--- config.mk ---
export PLATFORM = ihp-sg13g2
export DESIGN_NAME = parity_mem_sequencer
export DESIGN_NICKNAME = d
export VERILOG_FILES = /design/src/rtl/parity_mem_sequencer.sv
export SDC_FILE = /design/constraint.sdc
export NUM_CORES = 1
export LEC_CHECK = 0
export BUFFER_PORTS_ARGS = -buffer_cell sg13g2_buf_2
export CORE_MARGIN = 17
export CORE_UTILIZATION = 52
export DETAILED_ROUTE_END_ITERATION = 8
export PLACE_DENSITY_LB_ADDON = 0.2
export REMOVE_ABC_BUFFERS = 1
export SLEW_MARGIN = 30
export SYNTH_ARGS = -nofsm -noshare
export SYNTH_HDL_FRONTEND = slang
export SYNTH_SLANG_ARGS = --single-unit
export TNS_END_PERCENT = 50
--- constraint.sdc ---
create_clock -name SIM_CLK -period 2.2 [get_ports SIM_CLK]
set_input_delay 0.22 -clock SIM_CLK [delete_from_list [all_inputs] [get_ports SIM_CLK]]
set_output_delay 0.22 -clock SIM_CLK [all_outputs]
set_load 0.02 [all_outputs]
--- src/rtl/parity_mem_sequencer.sv ---
// Memory-cycle sequencer: arbitrates CPU / monitor requests, loads the S
// register, strobes memory, generates odd parity on writes and checks it on
// reads, and keeps sticky parity / timeout alarms with the first failing S.
module parity_mem_sequencer #(
  parameter int TIMEOUT = 15
) (
  input  logic        SIM_CLK,
  input  logic        SIM_RST,
  input  logic        REQ_CPU,
  input  logic [11:0] ADDR_CPU,
  input  logic        WR_CPU,
  input  logic [14:0] WDATA_CPU,
  input  logic        REQ_MON,
  input  logic [11:0] ADDR_MON,
  input  logic        WR_MON,
  input  logic [14:0] WDATA_MON,
  output logic        GNT_CPU,
  output logic        GNT_MON,
  output logic        DONE_CPU,
  output logic        DONE_MON,
  output logic [11:0] S_OUT,
  output logic        WSG,
  output logic        MEM_STB,
  output logic        MEM_WE,
  output logic [15:0] MEM_WDATA,
  input  logic [15:0] MEM_RDATA,
  input  logic        MEM_RDY,
  output logic [14:0] RDATA,
  output logic        PAR_ALARM,
  output logic        TOUT_ALARM,
  output logic [11:0] ALARM_ADDR,
  input  logic        ALARM_CLR
);

  localparam logic [7:0] LP_TIMEOUT = 8'(TIMEOUT);

  typedef enum logic [1:0] {IDLE, LOAD_S, STROBE, CHECK} state_t;

  state_t      r_state;
  state_t      w_next_state;

  logic        r_prio_mon;    // 1: monitor wins a tie on the next arbitration
  logic        r_owner_mon;   // requester of the cycle in flight
  logic [11:0] r_addr;
  logic        r_wr;
  logic [14:0] r_wdata;
  logic [11:0] r_s;
  logic [7:0]  r_cnt;
  logic [14:0] r_rdata;
  logic        r_par_alarm;
  logic        r_tout_alarm;
  logic [11:0] r_alarm_addr;

  logic        w_pick_cpu;
  logic        w_pick_mon;
  logic        w_grant;
  logic        w_strobe_end;
  logic        w_timeout;
  logic        w_par_err;
  logic        w_any_set;

  // Tie-break goes to the requester not served last.
  assign w_pick_cpu = REQ_CPU && (!REQ_MON || !r_prio_mon);
  assign w_pick_mon = REQ_MON && (!REQ_CPU ||  r_prio_mon);
  assign w_grant    = (r_state == IDLE) && (w_pick_cpu || w_pick_mon);

  // Strobe ends on MEM_RDY; a ready in the last allowed cycle still counts as ready.
  assign w_strobe_end = (r_state == STROBE) && (MEM_RDY || (r_cnt == LP_TIMEOUT));
  assign w_timeout    = (r_state == STROBE) && !MEM_RDY && (r_cnt == LP_TIMEOUT);
  // Odd parity over all 16 bits: an even XOR is an error.
  assign w_par_err    = w_strobe_end && !w_timeout && !r_wr && !(^MEM_RDATA);
  assign w_any_set    = w_par_err || w_timeout;

  assign S_OUT      = r_s;
  assign RDATA      = r_rdata;
  assign PAR_ALARM  = r_par_alarm;
  assign TOUT_ALARM = r_tout_alarm;
  assign ALARM_ADDR = r_alarm_addr;

  // State register.
  always_ff @(posedge SIM_CLK or posedge SIM_RST) begin
    if (SIM_RST) r_state <= IDLE;
    else         r_state <= w_next_state;
  end

  // Next-state logic.
  always_comb begin
    w_next_state = r_state;
    case (r_state)
      IDLE:    if (w_pick_cpu || w_pick_mon) w_next_state = LOAD_S;
      LOAD_S:  w_next_state = STROBE;
      STROBE:  if (w_strobe_end) w_next_state = CHECK;
      CHECK:   w_next_state = IDLE;
      default: w_next_state = IDLE;
    endcase
  end

  // Output decode; the grant is held off while reset is asserted.
  always_comb begin
    GNT_CPU   = 1'b0;
    GNT_MON   = 1'b0;
    DONE_CPU  = 1'b0;
    DONE_MON  = 1'b0;
    WSG       = 1'b0;
    MEM_STB   = 1'b0;
    MEM_WE    = 1'b0;
    MEM_WDATA = 16'h0000;
    case (r_state)
      IDLE: begin
        GNT_CPU = !SIM_RST && w_pick_cpu;
        GNT_MON = !SIM_RST && w_pick_mon;
      end
      LOAD_S: WSG = 1'b1;
      STROBE: begin
        MEM_STB   = 1'b1;
        MEM_WE    = r_wr;
        MEM_WDATA = {~^r_wdata, r_wdata};
      end
      CHECK: begin
        DONE_CPU = !r_owner_mon;
        DONE_MON = r_owner_mon;
      end
      default: ;
    endcase
  end

  // Request capture, S load, strobe counter and read data.
  always_ff @(posedge SIM_CLK or posedge SIM_RST) begin
    if (SIM_RST) begin
      r_prio_mon  <= 1'b0;
      r_owner_mon <= 1'b0;
      r_addr      <= '0;
      r_wr        <= 1'b0;
      r_wdata     <= '0;
      r_s         <= '0;
      r_cnt       <= '0;
      r_rdata     <= '0;
    end else begin
      if (w_grant) begin
        r_owner_mon <= w_pick_mon;
        r_prio_mon  <= w_pick_cpu;
        r_addr      <= w_pick_mon ? ADDR_MON  : ADDR_CPU;
        r_wr        <= w_pick_mon ? WR_MON    : WR_CPU;
        r_wdata     <= w_pick_mon ? WDATA_MON : WDATA_CPU;
      end
      if (r_state == LOAD_S) begin
        r_s   <= r_addr;
        r_cnt <= 8'd1;
      end else if ((r_state == STROBE) && !w_strobe_end) begin
        r_cnt <= r_cnt + 8'd1;
      end else begin
        r_cnt <= '0;
      end
      // Read data is valid from the DONE cycle; writes leave it untouched.
      if (w_strobe_end && !r_wr) begin
        r_rdata <= w_timeout ? 15'h0000 : MEM_RDATA[14:0];
      end
    end
  end

  // Sticky alarms: a new alarm beats a simultaneous clear, and ALARM_ADDR
  // only follows S when no earlier alarm is still standing.
  always_ff @(posedge SIM_CLK or posedge SIM_RST) begin
    if (SIM_RST) begin
      r_par_alarm  <= 1'b0;
      r_tout_alarm <= 1'b0;
      r_alarm_addr <= '0;
    end else if (w_any_set) begin
      if (ALARM_CLR || !(r_par_alarm || r_tout_alarm)) r_alarm_addr <= r_s;
      r_par_alarm  <= (r_par_alarm  && !ALARM_CLR) || w_par_err;
      r_tout_alarm <= (r_tout_alarm && !ALARM_CLR) || w_timeout;
    end else if (ALARM_CLR) begin
      r_par_alarm  <= 1'b0;
      r_tout_alarm <= 1'b0;
      r_alarm_addr <= '0;
    end
  end

endmodule

==> summary.md, run 1 <==
| Metric | Value |
|---|---|
| Worst Tran Pin Value | ~0.37 ns |
| Buffer levels on the longest clock path | 2 |
| CP arrival | ~1.5 ns |
| Slowest cell on crit path | dfrbpq_1 |
| DP HPWL | 12.2 mm |
| Routed WL per cell | roughly 23 um |
| I/O Buffers | around 140 |
| Reg clk slew, reported paths | 0.03 ns |
| Total global-route track usage | a little under 9% |
| Final instance area | 0.00932 mm2 |
| Area of the multi-input gates | 0.00307 mm2 |
| Top Family by Delay on Critical Path | buffers and inverters |
| DR iter-0 viols | roughly 130 |
| Num ports | around 140 |
| Setup CP Type | flip-flop to primary output |
| WP data required | 1.98 ns |
| Switching pwr | 1.79 mW |
| Reg2Reg Depth | 8 |
| Clock power frac | 15.8% |
| Minimum hold slack | roughly 0.064 ns |
| Chip Height | roughly 150 um |
| Filler cells | between 700 and 800 |
| RR Endpoint | ALARM_ADDR[11] |
| Dpl ws | between 0.5 and 0.6 ns |
| CTS tree | done |
| P_int | ~4.3 mW |
| WL Metal2 | slightly above 8 mm |
| Largest net degree at the start of global routing | 17 |
| Syn avg cell area | between 15 and 20 um2 |
| Resized cells post-CTS | 0 |
| Setup_tns | 0 ns |
| CP Max Fanout | 8 |
| Type of origin of the critical path | flip-flop |
| DR WL Metal4 | approximately 130 um |
| Overflow after GRT | 0 |
| Vias/cell | approximately 5.4 |
| Failing checks | fanout limit |
| CP max stage delay | between 0.2 and 0.25 ns |
| Final period util | just under 80% |
| Setup bufs post-CTS | 0 |
| Hold Startpoint | ALARM_CLR |
| Worst r2r src | r_state[1] |
| Synth Instances | between 400 and 500 |
| WL final | 14.9 mm |
| Switch share | approximately 30% |
| RSZ-0062 raised after global routing | false |
| Worst path bufs/invs | 4 |
| Syn. warnings | 1 |
| Core area | between 0.01 and 0.015 mm2 |
| Worst vdd ir | between 9 and 10 mV |
| Register bit count reported by yosys | 81 |
| Layout area overhead | 24.8% |
| Clock latency on the worst-skew pair | between 0.3 and 0.4 ns |
| Die width | 154 um |
| Status | complete, but fails checks |
| Seq pwr share | approximately half |
| DR pass1 iterations | 4 |
| Final GP Congestion | about 0.55 |
| # rows | 31 |
| Metal3 wire length | around 6.5 mm |
| Initial Util | between 50 and 60% |
| Most common cell after layout, fill and taps aside | buf_2 |
| Combinational fraction of design power | roughly 33% |
| Cell repeated most along the worst path | buf_1 |
| First-pass GRT wire length | about 24 mm |
| Slew HR | 85.1% |
| Lkg Pwr | 348 nW |
| Number of global-route vias before repair | 3801 |
| Initial antenna violation count | 0 |
| Worst-path cell chain | nor2b_2 > buf_1 > buf_1 > buf_1 > and2_1 > buf_2 |
| PwrDens | between 600 and 700 mW/mm2 |
| Pins over their fanout limit | 1 |
| Proportion of layout cells with a drive suffix above 1 | between 20 and 30% |
| Number of hold buffers added after cts | 0 |
| Most frequent cells in the layout | buf_2 (143), dfrbpq_1 (81), a21oi_1 (59) |
| Diode count | 0 |
| Placed cell areas | 0.00885 mm2 |
| CTS Sinks | a little over 80 |
| Clk root buf | buf_4 |
| Max capacitance violation total | 0 |
| Fin. max-slew vios | 0 |
| Worst R2R Setup Slack | between 0.5 and 0.6 ns |
| Worst setup margin | roughly 0.49 ns |
| Worst Hold Class | primary input to flip-flop |
| Maximum clock rate | 584 MHz |
| Final Setup Violations | 0 |
| Num CTS Buffers | 17 |
| CP Capture Type | primary output |
| Max H-tree Level | 4 |
| Vias | 3509 |
| Post-Syn Area | ~0.0075 mm2 |
| Final hold violation count | 0 |
| Min cycle time layout | 1.71 ns |
| Hold Crit Endpoint | TOUT_ALARM |
| Post-DRT Antenna Nets | 0 |
| Fin nets | a little over 700 |
| Yosys cell types | 29 |
| Clock Skew | between 0.004 and 0.005 ns |
| Seq/Total Area, Yosys | between 50% and 60% |
| Drt drc | 0 |
| N_taps | 0 |
| Reg area | 0.00397 mm2 |
| Die area | around 0.024 mm2 |
| Hold depth | 2 |
==> cell families after synthesis <==
kind of cell / count (synthesis) / share of synthesized area, %
AND/OR/NAND/NOR: 156 / 18.1
AO/OA/AOI/OAI: 117 / 15.7
flip-flops: 81 / 53.1
buffers and inverters: 60 / 5.76
XOR/XNOR: 35 / 6.80
multiplexers: 2 / 0.486
==> cell usage after synthesis (all sizes together) <==
| master | instances | area (um2) |
|---|---|---|
| nand2 | 32 | 269 |
| nor4 | 2 | 32.7 |
| or2 | 2 | 18.1 |
| o21ai | 33 | 299 |
| nor2 | 40 | 290 |
| and3 | 1 | 12.7 |
| nor2b | 6 | 58.1 |
| nor3 | 4 | 36.3 |
| xor2 | 8 | 116 |
| and4 | 1 | 14.5 |
| nand4 | 1 | 10.9 |
| a21oi | 70 | 695 |
| buf | 26 | 245 |
| and2 | 47 | 426 |
| mux2 | 2 | 36.3 |
| nand2b | 1 | 14.5 |
| xnor2 | 27 | 392 |
| nand3 | 19 | 172 |
| dfrbpq | 81 | 3970 |
| a21o | 13 | 165 |
| inv | 34 | 185 |
| a22oi | 1 | 10.8 |
==> flip-flops by register name (all words and copies together) (netlist names), 2 cells and up <==
| register | cells |
|---|---|
| r_cnt | 8 |
| r_state | 2 |
| RDATA | 15 |
| S_OUT | 12 |
| ALARM_ADDR | 12 |
| r_addr | 12 |
| r_wdata | 15 |
==> metrics by stage <==
stage	total power [mW]	std cells	utilization [%]
after CTS	6.13	645	66.6
final	6.08	645	66.6
after detailed placement	5.16	613	63.2
after floorplan	4.37	425	-
after global placement	5.11	613	63.2
after global routing	6.44	645	66.6
==> worst max path at each step <==
stage          cells past startpoint             end  slack, ns          start
5_1_grt                            6   MEM_WDATA[11]       0.33     r_state[1]
3_3_place_gp                       9  ALARM_ADDR[11]       0.59   MEM_RDATA[0]
6_report                           6   MEM_WDATA[11]       0.49     r_state[1]
4_1_cts                            6   MEM_WDATA[11]       0.46     r_state[1]
2_1_floorplan                      1   ALARM_ADDR[0]       0.37        SIM_RST
3_5_place_dp                       9  ALARM_ADDR[11]       0.53  MEM_RDATA[14]
==> final cells by class <==
class                   instances  area share [%]
clock buffers                  17            4.20
multi-input cells             310            32.9
flip-flops and latches         81            42.6
inverters                      34            1.99
repair buffers                188            17.4
clock inverters                15           0.876
==> metal layers <==
metal / part of all wire, % / track usage, %
Metal2: 56 / 22.6
Metal3: 43 / 13.5
Metal4: 0.87 / 0
Metal5: 0.040 / 0
==> worst register-to-register path, stage delays in order (launching register included) <==
cell and delay, ns:
dfrbpq_1 0.24, nor2b_2 0.20, nand2b_2 0.14, or2_1 0.19, o21ai_1 0.17, buf_1 0.32, nand2_1 0.12, a21oi_1 0.09
a21o_1 0.07
==> power by group through the flow <==
stage	registers [mW]	logic, mW	clock network (mW)
2_1_floorplan	3.23	1.13	0
3_3_place_gp	3.10	2.00	0
3_5_place_dp	3.12	2.04	0
4_1_cts	3.10	2.05	0.980
5_1_grt	3.15	2.25	1.04
6_report	3.09	2.02	0.961
No activity file was read; power rests on OpenSTA's default activity.
==> run 2: changes to the inputs <==
- CORE_UTILIZATION: 52 -> 47
- clock period: 2.2 -> 1.4 ns (I/O delays scaled with it)
==> run 2 against run 1 <==
The flow still finishes with violations (fanout limit). Sequential cell count stayed put. Total power is 61% higher. Sequential share of layout area is 1.8 points lower. Cell count is 3.7% higher. Combinational power is 68% higher. Largest power group unchanged.
==> summary.md, run 2 (synthesis gave the netlist of run 1 again) <==
| Metric | Value |
|---|---|
| Max H-tree Level | 4 (unchanged) |
| Failing checks | fanout limit (unchanged) |
| Worst vdd ir | 17.5 mV (was 9.68 mV) |
| Layout area overhead | 30.8% (was 24.8%) |
| Filler cells | 788 (was 731) |
| Worst Hold Class | primary input to flip-flop (unchanged) |
| Drt drc | 0 (unchanged) |
| CP arrival | 1.60 ns (was 1.49 ns) |
| Clock Skew | 0.00316 ns (was 0.00447 ns) |
| DR WL Metal4 | 328 um (was 129 um) |
| CTS Sinks | 81 (unchanged) |
| DR pass1 iterations | 4 (unchanged) |
| Setup CP Type | primary input to flip-flop (was flip-flop to primary output) |
| Metal3 wire length | 6.87 mm (was 6.47 mm) |
| Slew HR | 90.2% (was 85.1%) |
| Switching pwr | 2.89 mW (was 1.79 mW) |
| Largest net degree at the start of global routing | 17 (unchanged) |
| DP HPWL | 12.6 mm (was 12.2 mm) |
| Post-DRT Antenna Nets | 0 (unchanged) |
| Die area | 0.0256 mm2 (was 0.0237 mm2) |
| Pins over their fanout limit | 1 (unchanged) |
| Type of origin of the critical path | primary input (was flip-flop) |
| CTS tree | done (unchanged) |
| Total global-route track usage | 8.63% (was 8.77%) |
| Seq pwr share | 49.8% (was 50.9%) |
| Worst Tran Pin Value | 0.246 ns (was 0.373 ns) |
| Worst setup margin | 0.0228 ns (was 0.487 ns) |
| Initial Util | 49.1% (was 53.3%) |
| Maximum clock rate | around 730 MHz |
| First-pass GRT wire length | 25.3 mm (was 23.8 mm) |
| Reg2Reg Depth | 9 (was 8) |
| Routed WL per cell | 24.1 um (was 23.1 um) |
| Final GP Congestion | 0.562 (was 0.549) |
| WL Metal2 | 8.93 mm (was 8.27 mm) |
| Status | complete, but fails checks (unchanged) |
| Fin nets | 734 (was 710) |
| Final hold violation count | 0 (unchanged) |
| Fin. max-slew vios | 0 (unchanged) |
| P_int | 6.89 mW (was 4.28 mW) |
| N_taps | 0 (unchanged) |
| Lkg Pwr | 404 nW (was 348 nW) |
| RR Endpoint | ALARM_ADDR[10] (was ALARM_ADDR[11]) |
| Worst setup startpoint | MEM_RDATA[2] (was r_state[1]) |
| Reg clk slew, reported paths | 0.03 ns (about the same) |
| Worst R2R Setup Slack | 0.05 ns (was 0.55 ns) |
| Diode count | 0 (unchanged) |
| I/O Buffers | 141 (unchanged) |
| Chip Height | 160 um (was 154 um) |
| WP data required | 1.62 ns (was 1.98 ns) |
| Worst Setup EP | ALARM_ADDR[11] (was MEM_WDATA[11]) |
| Placed cell areas | 0.00902 mm2 (was 0.00885 mm2) |
| Clk root buf | buf_4 (unchanged) |
| Switch share | 29.6% (was 29.5%) |
| Dpl ws | 0.0385 ns (was 0.534 ns) |
| Worst r2r src | r_state[1] (unchanged) |
| Buffer levels on the longest clock path | 2 (unchanged) |
| Setup_tns | 0 ns (unchanged) |
| Dpl cells | 627 (was 613) |
| Num CTS Buffers | 17 (unchanged) |
| Most common cell after layout, fill and taps aside | buf_2 (unchanged) |
| Vias | 3679 (was 3509) |
| PwrDens | 1000 mW/mm2 (was 652 mW/mm2) |
| Final period util | a little over nine tenths |
| Min cycle time layout | 1.38 ns |
| Hold Startpoint | ADDR_CPU[6] (was ALARM_CLR) |
| Core area | 0.0152 mm2 (was 0.0140 mm2) |
| Die width | 160 um (was 154 um) |
| Overall power | 9.78 mW (was 6.08 mW) |
| Clock power frac | 15.5% (was 15.8%) |
| Max capacitance violation total | 0 (unchanged) |
| Num ports | 142 (unchanged) |
| WL final | 16.1 mm (was 14.9 mm) |
| Combinational fraction of design power | 34.7% (was 33.3%) |
| Proportion of layout cells with a drive suffix above 1 | 29.3% (was 28.5%) |
| Final cell count without fillers | 669 (was 645) |
| Overflow after GRT | 0 (unchanged) |
| Number of global-route vias before repair | 3825 (was 3801) |
| CP Capture Type | flip-flop (was primary output) |
| Initial antenna violation count | 0 (unchanged) |
| Final Setup Violations | 0 (unchanged) |
| Vias/cell | 5.50 (was 5.44) |
| Top Metal Used | Metal4 (was Metal5) |
| CP Max Fanout | 4 (was 8) |
| Most frequent cells in the layout | buf_2 (138), dfrbpq_1 (74), a21oi_1 (59) (was buf_2 (143), dfrbpq_1 (81), a21oi_1 (59)) |
| DR iter-0 viols | 163 (was 127) |
| # rows | 32 (was 31) |
| RSZ-0062 raised after global routing | true (was false) |
| Clock latency on the worst-skew pair | 0.33 ns (about the same) |
| Final instance area | 0.00977 mm2 (was 0.00932 mm2) |
## run 2: changes by cell type in the layout (fill, tap and decap cells not counted), moves of 4 or more
cell,delta
dlygate4sd2_1,+6
dlygate4sd3_1,+11
dfrbpq_2,+7
dfrbpq_1,-7
buf_2,-5
buf_8,+7
buf_1,+4
## run 2: stage by stage
stage          utilization [%]  hold slack (ns)
6_report                  64.2           0.0123
5_1_grt                   64.2          0.00155
4_1_cts                   64.2         0.000179
3_5_place_dp              59.3            0.275
3_3_place_gp              59.3            0.269
2_1_floorplan                -            0.222
## run 2: repair_timing
item                       in CTS  in global routing
hold endpoints to repair       17                  1
resized for setup               3                 25
setup endpoints to repair       5                 38
hold buffers                   16                  1
pin swaps                       2                 21
setup buffers                   0                  5
## run 2: per-layer routing
layer	vias up	track usage [%]
Metal1	1968	-
Metal3	61	13.1
Metal2	1650	22.2
Metal4	0	0.246
Metal5	-	0
## run 2: final cells by class
type                       count  area, um2  share of cell area [%]
sequential                    81       3980                    40.7
multi-input combinational    310       3080                    31.5
timing repair buffer         212       2050                    21.0
clock buffer                  17        392                    4.01
inverter                      34        185                    1.89
clock inverter                15       81.6                   0.836
## run 2: worst min path at each step
| stage | endpoint | slack (ns) | cells past startpoint |
|---|---|---|---|
| floorplan | TOUT_ALARM | 0.22 | 1 |
| global placement | S_OUT[8] | 0.27 | 2 |
| detailed placement | S_OUT[4] | 0.28 | 2 |
| CTS | PAR_ALARM | 0.0002 | 3 |
| global route | r_wdata[7] | 0.002 | 3 |
| finish | r_addr[6] | 0.01 | 3 |
## run 2: critical path, stage by stage
cell and delay, ns:
dlygate4sd3_1 0.36, buf_2 0.08, xnor2_1 0.10, xnor2_1 0.11
xnor2_1 0.11, xnor2_1 0.14, o21ai_1 0.20, buf_2 0.16
a21oi_1 0.07, a21o_1 0.11
## run 2: power groups by stage
| stage | Clock [mW] | Combinational [mW] | Sequential (mW) |
|---|---|---|---|
| 6_report | 1.51 | 3.39 | 4.87 |
| 5_1_grt | 1.64 | 3.78 | 4.95 |
| 3_5_place_dp | 0 | 3.34 | 4.89 |
| 3_3_place_gp | 0 | 3.29 | 4.86 |
| 4_1_cts | 1.54 | 3.39 | 4.87 |
| 2_1_floorplan | 0 | 1.78 | 5.08 |
